<file path="src/rtl/ps2_cmd_arbiter.sv">
// Arbitrates two command requesters onto one PS/2 transceiver: sends the granted
// byte, waits for the mouse ACK, retries on resend/corruption/timeout, reports DONE/ERR.
module ps2_cmd_arbiter #(
  parameter int unsigned TIMEOUT_CYCLES = 1000000,
  parameter int unsigned MAX_RETRY      = 3,
  parameter int unsigned CNT_W          = 20
) (
  input  logic       CLK,
  input  logic       RESET,
  input  logic       REQ0_VALID,
  input  logic [7:0] REQ0_BYTE,
  output logic       REQ0_DONE,
  output logic       REQ0_ERR,
  input  logic       REQ1_VALID,
  input  logic [7:0] REQ1_BYTE,
  output logic       REQ1_DONE,
  output logic       REQ1_ERR,
  output logic [7:0] RESP_BYTE,
  output logic       BUSY,
  output logic       SEND_BYTE,
  output logic [7:0] BYTE_TO_SEND,
  input  logic       BYTE_SENT,
  output logic       READ_ENABLE,
  input  logic [7:0] BYTE_READ,
  input  logic [1:0] BYTE_ERROR_CODE,
  input  logic       BYTE_READY
);

  localparam int unsigned       RW        = (MAX_RETRY < 1) ? 1 : $clog2(MAX_RETRY + 1);
  localparam logic [CNT_W-1:0]  TMO_LAST  = CNT_W'(TIMEOUT_CYCLES - 1);
  localparam logic [RW-1:0]     RETRY_MAX = RW'(MAX_RETRY);

  typedef enum logic [2:0] {
    S_IDLE,
    S_SEND,
    S_WAIT_SENT,
    S_WAIT_ACK,
    S_RETRY,
    S_FINISH
  } state_t;

  state_t           state, state_nx;
  logic [CNT_W-1:0] timer;
  logic [RW-1:0]    retry;
  logic             owner, last_grant, ok;
  logic             grant, grant_port, ok_nx, load_resp, timeout;

  always_comb begin
    state_nx   = state;
    grant      = 1'b0;
    grant_port = 1'b0;
    ok_nx      = ok;
    load_resp  = 1'b0;
    timeout    = (timer == TMO_LAST);
    case (state)
      S_IDLE: begin
        if (REQ0_VALID && REQ1_VALID) begin
          grant      = 1'b1;
          grant_port = ~last_grant;
        end else if (REQ0_VALID) begin
          grant      = 1'b1;
          grant_port = 1'b0;
        end else if (REQ1_VALID) begin
          grant      = 1'b1;
          grant_port = 1'b1;
        end
        if (grant) state_nx = S_SEND;
      end
      S_SEND: state_nx = S_WAIT_SENT;
      S_WAIT_SENT: begin
        if (BYTE_SENT)    state_nx = S_WAIT_ACK;
        else if (timeout) state_nx = S_RETRY;
      end
      S_WAIT_ACK: begin
        // A received byte takes priority over a coincident timeout.
        if (BYTE_READY) begin
          load_resp = 1'b1;
          if (BYTE_ERROR_CODE != 2'b00) begin
            state_nx = S_RETRY;
          end else if (BYTE_READ == 8'hFA) begin
            state_nx = S_FINISH;
            ok_nx    = 1'b1;
          end else if (BYTE_READ == 8'hFE) begin
            state_nx = S_RETRY;
          end else begin
            state_nx = S_FINISH;
            ok_nx    = 1'b0;
          end
        end else if (timeout) begin
          state_nx = S_RETRY;
        end
      end
      S_RETRY: begin
        if (retry < RETRY_MAX) begin
          state_nx = S_SEND;
        end else begin
          state_nx = S_FINISH;
          ok_nx    = 1'b0;
        end
      end
      S_FINISH: state_nx = S_IDLE;
      default:  state_nx = S_IDLE;
    endcase
  end

  // Outputs are registered from state_nx so they line up with the state they describe.
  always_ff @(posedge CLK) begin
    if (RESET) begin
      state        <= S_IDLE;
      timer        <= '0;
      retry        <= '0;
      owner        <= 1'b0;
      last_grant   <= 1'b1;
      ok           <= 1'b0;
      REQ0_DONE    <= 1'b0;
      REQ0_ERR     <= 1'b0;
      REQ1_DONE    <= 1'b0;
      REQ1_ERR     <= 1'b0;
      RESP_BYTE    <= '0;
      BUSY         <= 1'b0;
      SEND_BYTE    <= 1'b0;
      BYTE_TO_SEND <= '0;
      READ_ENABLE  <= 1'b0;
    end else begin
      state <= state_nx;
      ok    <= ok_nx;
      if (state_nx != state) timer <= '0;
      else if (timer != '1)  timer <= timer + 1'b1;
      if (grant) begin
        owner        <= grant_port;
        last_grant   <= grant_port;
        retry        <= '0;
        BYTE_TO_SEND <= grant_port ? REQ1_BYTE : REQ0_BYTE;
      end else if (state == S_RETRY && state_nx == S_SEND) begin
        retry <= retry + 1'b1;
      end
      if (load_resp) RESP_BYTE <= BYTE_READ;
      SEND_BYTE   <= (state == S_SEND);
      READ_ENABLE <= (state_nx == S_WAIT_ACK);
      BUSY        <= (state_nx != S_IDLE);
      REQ0_DONE   <= (state_nx == S_FINISH) &&  ok_nx && !owner;
      REQ0_ERR    <= (state_nx == S_FINISH) && !ok_nx && !owner;
      REQ1_DONE   <= (state_nx == S_FINISH) &&  ok_nx &&  owner;
      REQ1_ERR    <= (state_nx == S_FINISH) && !ok_nx &&  owner;
    end
  end

endmodule

</file>
<file path="config.mk">
export PLATFORM = asap7
export DESIGN_NAME = ps2_cmd_arbiter
export DESIGN_NICKNAME = d
export VERILOG_FILES = /design/src/rtl/ps2_cmd_arbiter.sv
export SDC_FILE = /design/constraint.sdc
export NUM_CORES = 1
export LEC_CHECK = 0
export ABC_AREA = 1
export BUFFER_PORTS_ARGS = -buffer_cell BUFx2_ASAP7_75t_R
export CORE_ASPECT_RATIO = 0.5
export CORE_UTILIZATION = 40
export CORNER = BC
export CTS_CLUSTER_SIZE = 14
export DETAILED_ROUTE_END_ITERATION = 16
export HOLD_SLACK_MARGIN = 10.0
export PLACE_DENSITY = 0.64
export SLEW_MARGIN = 30
export SYNTH_ARGS = -nofsm -noshare
export SYNTH_HDL_FRONTEND = slang
export SYNTH_SLANG_ARGS = --single-unit
</file>
<file path="constraint.sdc">
# times in ps, capacitances in fF
create_clock -name CLK -period 218 [get_ports CLK]
set_input_delay 32.7 -clock CLK [delete_from_list [all_inputs] [get_ports CLK]]
set_output_delay 32.7 -clock CLK [all_outputs]
set_load 1 [all_outputs]
</file>
Yosys cells after proc, flatten, opt, wreduce, memory -nomap -nowiden
Cells that the tools add are included.
Word-level totals
  register bits: 51
  bits of input ports: 32
  output and inout port bits: 23
  logic and storage cells: 72
Cells by class
  add/subtract/negate cells: 2
  order comparisons: 1
  equality and inequality tests: 12
  muxes and demuxes: 26
  bitwise operators: 1
  reductions and logical operators: 15
Operators by type and width (count)
  $add 20x1->20 const B: 1
  $eq 20x20->1 const B: 1
  $ne 20x20->1 const B: 1
  $mux 1: 18
  $eq 8x8->1 const B: 2
  $mux 3: 5
  $pmux 3 s5: 1
  $eq 3x2->1 const B: 3
  $logic_and 1x1->1: 8
  $mux 8: 1
  $eq 3x1->1 const B: 2
  $eq 3x3->1 const B: 2
  $reduce_or 2->1: 2
  $logic_not 3->1: 1
  $ne 3x3->1: 1
  $reduce_bool 3->1: 1
  $add 2x1->2 const B: 1
  $logic_not 1->1: 2
  $lt 2x2->1 const B: 1
  $pmux 1 s2: 1
  $reduce_bool 2->1: 1
  $not 1->1: 1

Depth between registers and ports, before layout
Gate-level depths: netlist of run 1.
  depth after elaboration: 9
  mapped depth: 11
  gate-level depth less buffers: 11

Least setup slack after synthesis of run 1
Ideal clock, no wire load.
  kind: register to register
  start point: register state[0]
  end point: register timer[0]
  arrival: 194.0 ps
  data required time: 202.7 ps
  setup slack: 8.7 ps
  cell stages (with the launch flop): 10
  cells stage by stage: DFFHQNx1 -> NAND2x2 -> OR2x4 -> NOR3x1 -> NOR2x1 -> OAI21x1 -> NOR2x2 -> OAI21x1 -> BUFx12f -> NOR2x2
On the way
  word-level cells in the longest chain between the ends: 5
Ends and longest elaborated chain
  start: declaration: RTL line 42  | state_t state, state_nx;
  start signal: assignment: RTL line 125  | state <= state_nx;
  $mux 3: RTL line 72, 89
  $mux 3, on equally long branches: RTL line 76, 71
  $pmux 3 s5: RTL line 55  | case (state)
  $ne 3x3->1 (*): RTL line 127  | if (state_nx != state) timer <= '0;
  $reduce_or 2->1 (no line) (*)
  end signal: assignment: RTL line 128  | else if (timer != '1) timer <= timer + 1'b1;
  end: declaration: RTL line 43  | logic [CNT_W-1:0] timer;
Every way passes the cells marked *; elsewhere a longest branch is shown, timed or not.
A chain may end at the register's enable or synchronous reset.

Final worst setup path of run 1
  start point: register timer[1]
  end point: register timer[5]
On the way
  word-level cells in the longest chain between the ends: 6
Ends and longest elaborated chain
  $eq 20x20->1: RTL line 54  | timeout = (timer == TMO_LAST);
  $mux 3: RTL line 72, 89
  $mux 3, on equally long branches: RTL line 76, 71
  $pmux 3 s5: RTL line 55
  $ne 3x3->1: RTL line 127
  $reduce_or 2->1 (no line)
Several ways; a longest one is shown, not always the timed one.

==> reports/metrics.csv, run 1 <==
stage;metric;value;unit
floorplanning;Die Wd;16.9;um
setup_path;worst stage delay on the critical path;48;ps
drt;total iterations of the first detailed-routing run;3;
sta;highest clock rate;4.80;GHz
sta;Setup Viol. Count Final;0;
logic_synthesis;synthesized instance count;339;
setup_path;crit path max-delay cell type;DFFHQNx1;
final_layout;Filler Cell Count;556;
place;placed standard-cell area;50.2;um^2
drt;drt wl/cell;1.48;um
final_layout;Multi-input gate area;25.6;um^2
logic_synthesis;ys flop type;DFFHQNx1;
clocking;CTS buffer count;5;
clocking;H-tree depth;2;
final_layout;Core Util, Final;48.1;%
sta;clock skew;3.26;ps
logic_synthesis;flops & latches, synth;51;
logic_synthesis;synthesized area per cell;0.131;um^2
floorplanning;Row Count;27;
logic_synthesis;syn nets;371;
final_layout;Nets;450;
final_layout;most frequent cells in the layout;BUFx2, INVx1, DFFHQNx1;
sta;max_slew headroom;85.4;%
setup_path;crit start category;flip-flop;
global_routing;total global-route track usage;5.80;%
final_layout;Diodes inserted;0;
sta;post-layout minimum cycle time;208;ps
sta;Worst Tran Pin Value;46.9;ps
logic_synthesis;yosys synthesis warning count;1;
drt;final WL;702;um
global_routing;first-pass GRT wire length;1200;um
setup_path;WP data required;254;ps
place;Port Buf Inserts;54;
sta;final setup TNS;0;ps
setup_path;CP top delay family;simple AND/OR/NAND/NOR gates;
setup_path;Critical Path, Cell by Cell;NOR2x2 -> NAND2x2 -> NOR2x2 -> NAND3x2 -> AOI21x1 -> AOI21x1 -> OAI21x1 -> BUFx6f -> NOR2x2;
floorplanning;Die Area;159;um^2
drt;Final ANT Viol Nets;0;
sta;final worst-path cycle share;95.6;%
logic_synthesis;Seq/Total Area, Yosys;33.6;%
global_routing;vias in the first global route;2802;
global_routing;grt ovf;0;
drt;via count;2770;
drt;Remaining DRCs;0;
place;dpl cells;456;
sta;final hold violations;0;
setup_path;Arr. time, crit path;244;ps
global_routing;pin count of the biggest net entering global routing;17;
floorplanning;Vert. Die Dim;9.44;um
logic_synthesis;Yosys top cell by area;DFFHQNx1;
logic_synthesis;library cells used by synthesis;33;
place;Placer Congestion;0.523;
setup_path;most frequent CP cell;NOR2x2;
final_layout;Reg area;14.9;um^2
final_layout;Syn-to-layout area delta;17.6;%
sta;fin. max-slew vios;0;
logic_synthesis;post-synth top area share;33.6;%
floorplanning;io pins;55;
power_and_ir_drop;Worst VDD drop;4.36;mV
hold_path;HP Class;input pin to flip-flop;
final_layout;layout cell share with drive strength beyond 1;46.8;%
clocking;clock-pin slew on the worst setup and hold paths;23;ps
run_status;outcome;finished clean;
setup_path;Critical Path End Type;flip-flop;
clocking;Worst-Skew Late Latency;45;ps
job;max_cap viols;0;
power_and_ir_drop;Leak;33.4;nW
setup_path;CP max FO;9;
final_layout;most common cell after layout, fill and taps aside;BUFx2;
power_and_ir_drop;Pwr Density;17100;nW/um^2
setup_path;WP buf/inv;1;
place;hpwl dp;564;um
clocking;TritonCTS clock tree;built;
final_layout;design area;52.0;um^2
logic_synthesis;asr flop ratio synth;0;%
floorplanning;Initial Utilization;40.9;%
floorplanning;Core ar.;108;um^2
logic_synthesis;largest cells by area after synthesis;DFFHQNx1, NOR2x2, NOR2x1;
final_layout;final std cells w/o fill;473;
clocking;CTS root buf;BUFx4;
clocking;CTS Buffer Depth;2;
clocking;clk sinks;51;
clocking;hold buffer count at CTS;9;
clocking;Post-CTS Setup Repair Bufs;0;
setup_path;CP Class;flip-flop to flip-flop;
clocking;post-cts gate resize count;0;
logic_synthesis;mapped cell area;44.3;um^2
drt;DR vias/cell;5.86;
drt;Initial DRC Count;59;
sta;unrepaired setup endpoints after global routing;no;
## report_power, final
group	internal (mW)	switching [mW]	total [mW]
registers	0.393	0.0138	0.407
clock network	0.127	0.123	0.249
logic	0.102	0.130	0.232
## synthesized netlist by cell type, drive strengths merged, types with 2 or more instances
master  number
OAI21        9
AND3         5
XNOR2        3
NOR3         6
XOR2        11
DFFHQN      51
AO21         9
AND2        14
OR2         10
NOR2        79
NAND3        3
INV         55
OA21        20
AND4         2
NAND2       33
AO32         9
AOI21        8
BUF          9
## cell type report
type                    instances  share of cell area [%]
multi-input cells             224                    49.3
flip-flops and latches         51                    28.6
repair buffers                 81                    12.2
inverters                      55                    4.74
well taps                      54                    3.03
clock buffers                   7                    1.96
clock inverters                 1                   0.224
## stage by stage
stage	setup slack [ps]	total power [mW]	hold slack, ps
6_report	9.69	0.889	12.9
5_1_grt	0.362	0.917	11.2
4_1_cts	11.3	0.896	11.7
3_5_place_dp	8.34	0.652	38.9
3_3_place_gp	11.6	0.652	39.1
2_1_floorplan	8.68	0.599	29.1
## cell families after synthesis
logic type                Yosys count  share of synthesized area (%)
xor gates and xnor gates           14                           5.07
buffers and inverters              64                           8.47
DFF                                51                           33.6
and+or+nand+nor                   153                           39.0
AOI/OAI and AO/OA                  57                           13.9
## routing by layer
layer  wire [um]  part of all wire (%)  global-route usage (%)
M7             0                     0                       0
M6             0                     0                       0
M5            32                   4.6                    2.10
M4            46                   6.6                    2.54
M3           316                    45                    10.9
M2           305                    43                    12.8
## registers in the layout, indices dropped and copies added (netlist names)
register      cells
REQ0_DONE         1
last_grant        1
timer            20
BYTE_TO_SEND      8
REQ0_ERR          1
owner             1
retry             2
BUSY              1
RESP_BYTE         8
ok                1
REQ1_ERR          1
SEND_BYTE         1
REQ1_DONE         1
READ_ENABLE       1
state             3
## worst register-to-register path, delay by kind of cell, from the launching register on
| family | cells | stage delay [ps] |
|---|---|---|
| flops | 1 | 48 |
| compound gates | 3 | 38 |
| simple gates | 5 | 91 |
| buf+inv | 1 | 24 |
## final timing paths
| check | slack [ps] | depth (start not counted) | end | from |
|---|---|---|---|---|
| setup / recovery | 10 | 9 | timer[5] | timer[1] |
| hold / removal | 13 | 3 | RESP_BYTE[4] | BYTE_READ[4] |
| setup reg to reg | 10 | 9 | timer[5] | timer[1] |
| hold reg to reg | 39 | 1 | retry[1] | retry[1] |
Note: power is estimated with default switching activity, not from simulation.
==> run 2, diff against run 1 <==
--- a/config.mk
+++ b/config.mk
@@ -8,12 +8,12 @@
 export ABC_AREA = 1
 export BUFFER_PORTS_ARGS = -buffer_cell BUFx2_ASAP7_75t_R
 export CORE_ASPECT_RATIO = 0.5
-export CORE_UTILIZATION = 40
+export CORE_UTILIZATION = 57
 export CORNER = BC
 export CTS_CLUSTER_SIZE = 14
 export DETAILED_ROUTE_END_ITERATION = 16
 export HOLD_SLACK_MARGIN = 10.0
-export PLACE_DENSITY = 0.64
+export PLACE_DENSITY = 0.84
 export SLEW_MARGIN = 30
 export SYNTH_ARGS = -nofsm -noshare
 export SYNTH_HDL_FRONTEND = slang
==> constraint.sdc (replaced) <==
# times in ps, capacitances in fF
create_clock -name CLK -period 230 [get_ports CLK]
set_input_delay 34.5 -clock CLK [delete_from_list [all_inputs] [get_ports CLK]]
set_output_delay 34.5 -clock CLK [all_outputs]
set_load 1 [all_outputs]
==> run 2 against run 1 <==
Worst hold slack better by 1.9 ps. Die area is 25% lower. Non-clock buffer count is 9 lower. Clock power is 15% lower. Power is 8.9% lower. Global-route usage is 2.2 points higher. Highest routed layer unchanged.
==> reports/metrics.csv, run 2 (synthesized netlist as in run 1, its figures left out) <==
stage;metric;value;unit
run_status;outcome;finished clean;
clocking;hold buffer count at CTS;9;
final_layout;Syn-to-layout area delta;15.1;%
drt;drt wl/cell;1.56;um
drt;Remaining DRCs;0;
final_layout;final std cells w/o fill;454;
setup_path;worst stage delay on the critical path;51;ps
final_layout;Largest regs;timer (20), BYTE_TO_SEND (8), RESP_BYTE (8);
setup_path;CP top delay family;simple AND/OR/NAND/NOR gates;
drt;final WL;709;um
setup_path;Critical Path, Cell by Cell;NOR2x2 -> NAND2x2 -> NOR2x2 -> NAND3x2 -> AOI21x1 -> AOI21x1 -> OAI21x1 -> BUFx6f -> NOR2x2;
global_routing;first-pass GRT wire length;1240;um
power_and_ir_drop;Worst VDD drop;7.27;mV
sta;clock skew;3.74;ps
floorplanning;io pins;55;
sta;Worst Tran Pin Value;46.7;ps
final_layout;Nets;441;
final_layout;Filler Cell Count;327;
sta;final worst-path cycle share;93.8;%
global_routing;vias in the first global route;2871;
clocking;H-tree depth;2;
drt;Initial DRC Count;21;
sta;Setup Viol. Count Final;0;
clocking;CTS Buffer Depth;2;
drt;Final ANT Viol Nets;0;
place;pre-CTS WS;11.7;ps
setup_path;Critical Path End Type;flip-flop;
global_routing;pin count of the biggest net entering global routing;18;
setup_path;most frequent CP cell;NOR2x2;
setup_path;crit path max-delay cell type;DFFHQNx1;
final_layout;Diodes inserted;0;
final_layout;most frequent cells in the layout;BUFx2, INVx1, DFFHQNx1;
clocking;clk sinks;51;
setup_path;crit start category;flip-flop;
final_layout;Largest Register;timer;
clocking;Post-CTS Setup Repair Bufs;0;
sta;highest clock rate;4.64;GHz
floorplanning;Core ar.;73.8;um^2
sta;final setup TNS;0;ps
final_layout;flip-flop count of the largest register after layout;20;
clocking;CTS buffer count;5;
final_layout;layout cell share with drive strength beyond 1;45.6;%
job;max_cap viols;0;
drt;M3 routed WL;343;um
setup_path;WP buf/inv;1;
setup_path;CP Class;flip-flop to flip-flop;
drt;total iterations of the first detailed-routing run;3;
hold_path;HP Class;input pin to flip-flop;
clocking;TritonCTS clock tree;built;
clocking;post-cts gate resize count;0;
place;hpwl dp;570;um
drt;DR WL M4;66;um
clocking;CTS root buf;BUFx4;
sta;final hold violations;0;
place;Placer Congestion;0.527;
sta;unrepaired setup endpoints after global routing;no;
global_routing;total global-route track usage;8.00;%
floorplanning;Die Area;119;um^2
global_routing;grt ovf;0;
power_and_ir_drop;Leak;32.0;nW
sta;max_slew headroom;85.4;%
floorplanning;Initial Utilization;60.0;%
drt;M2 WL;267;um
setup_path;WP data required;268;ps
setup_path;Arr. time, crit path;254;ps
power_and_ir_drop;Pwr Density;15900;nW/um^2
floorplanning;Vert. Die Dim;8.23;um
clocking;clock-pin slew on the worst setup and hold paths;23;ps
place;Port Buf Inserts;54;
sta;fin. max-slew vios;0;
final_layout;most common cell after layout, fill and taps aside;BUFx2;
sta;post-layout minimum cycle time;216;ps
clocking;Worst-Skew Late Latency;45;ps
drt;DR vias/cell;6.18;
setup_path;CP max FO;11;
place;dpl cells;437;
drt;via count;2807;
sta;final setup margin;14.4;ps
floorplanning;Row Count;22;
floorplanning;Die Wd;14.5;um
[run 2: final timing paths]
path         depth (start not counted)  slack (ps)            to          from
max reg2reg                          9          14      timer[3]      timer[0]
min                                  3          15  RESP_BYTE[6]  BYTE_READ[6]
min reg2reg                          1          39      retry[1]      retry[1]
max                                  9          14      timer[3]      timer[0]
[run 2: tightest hold or removal path, delay by kind of cell]
family	cells	cell delay (ps)
buffers and inverters	2	23
AOI/OAI and AO/OA	1	16
[run 2: report_power, final]
group / internal, mW / switching [mW]
Combinational: 0.0896 / 0.122
Sequential: 0.373 / 0.0142
Clock: 0.0901 / 0.121
[run 2: area by class of cell]
| type | count | area [um^2] | share of cell area [%] |
|---|---|---|---|
| repair buffers | 72 | 5.50 | 10.8 |
| clock buffers | 6 | 0.744 | 1.46 |
| flip-flops and latches | 51 | 14.9 | 29.2 |
| multi-input cells | 224 | 25.6 | 50.4 |
| well taps | 44 | 1.28 | 2.52 |
| clock inverters | 2 | 0.423 | 0.830 |
| inverters | 55 | 2.46 | 4.84 |
[run 2: layer usage]
layer | GRT usage (%) | share of wire [%]
M4 | 3.51 | 9.3
M2 | 16.1 | 38
M7 | 0 | 0
M3 | 16.5 | 48
M6 | 0 | 0
M5 | 3.00 | 4.5
[run 2: through the flow]
step                      util (%)  cell area (um^2)  total power [mW]  hold WS (ps)
after global routing          69.0              50.9             0.830          13.0
after global placement        66.6              49.1             0.606          38.6
after detailed placement      66.6              49.1             0.610          39.0
after floorplan                  -              44.3             0.568          30.9
final                         69.0              50.9             0.809          14.8
after CTS                     69.0              50.9             0.812          13.8
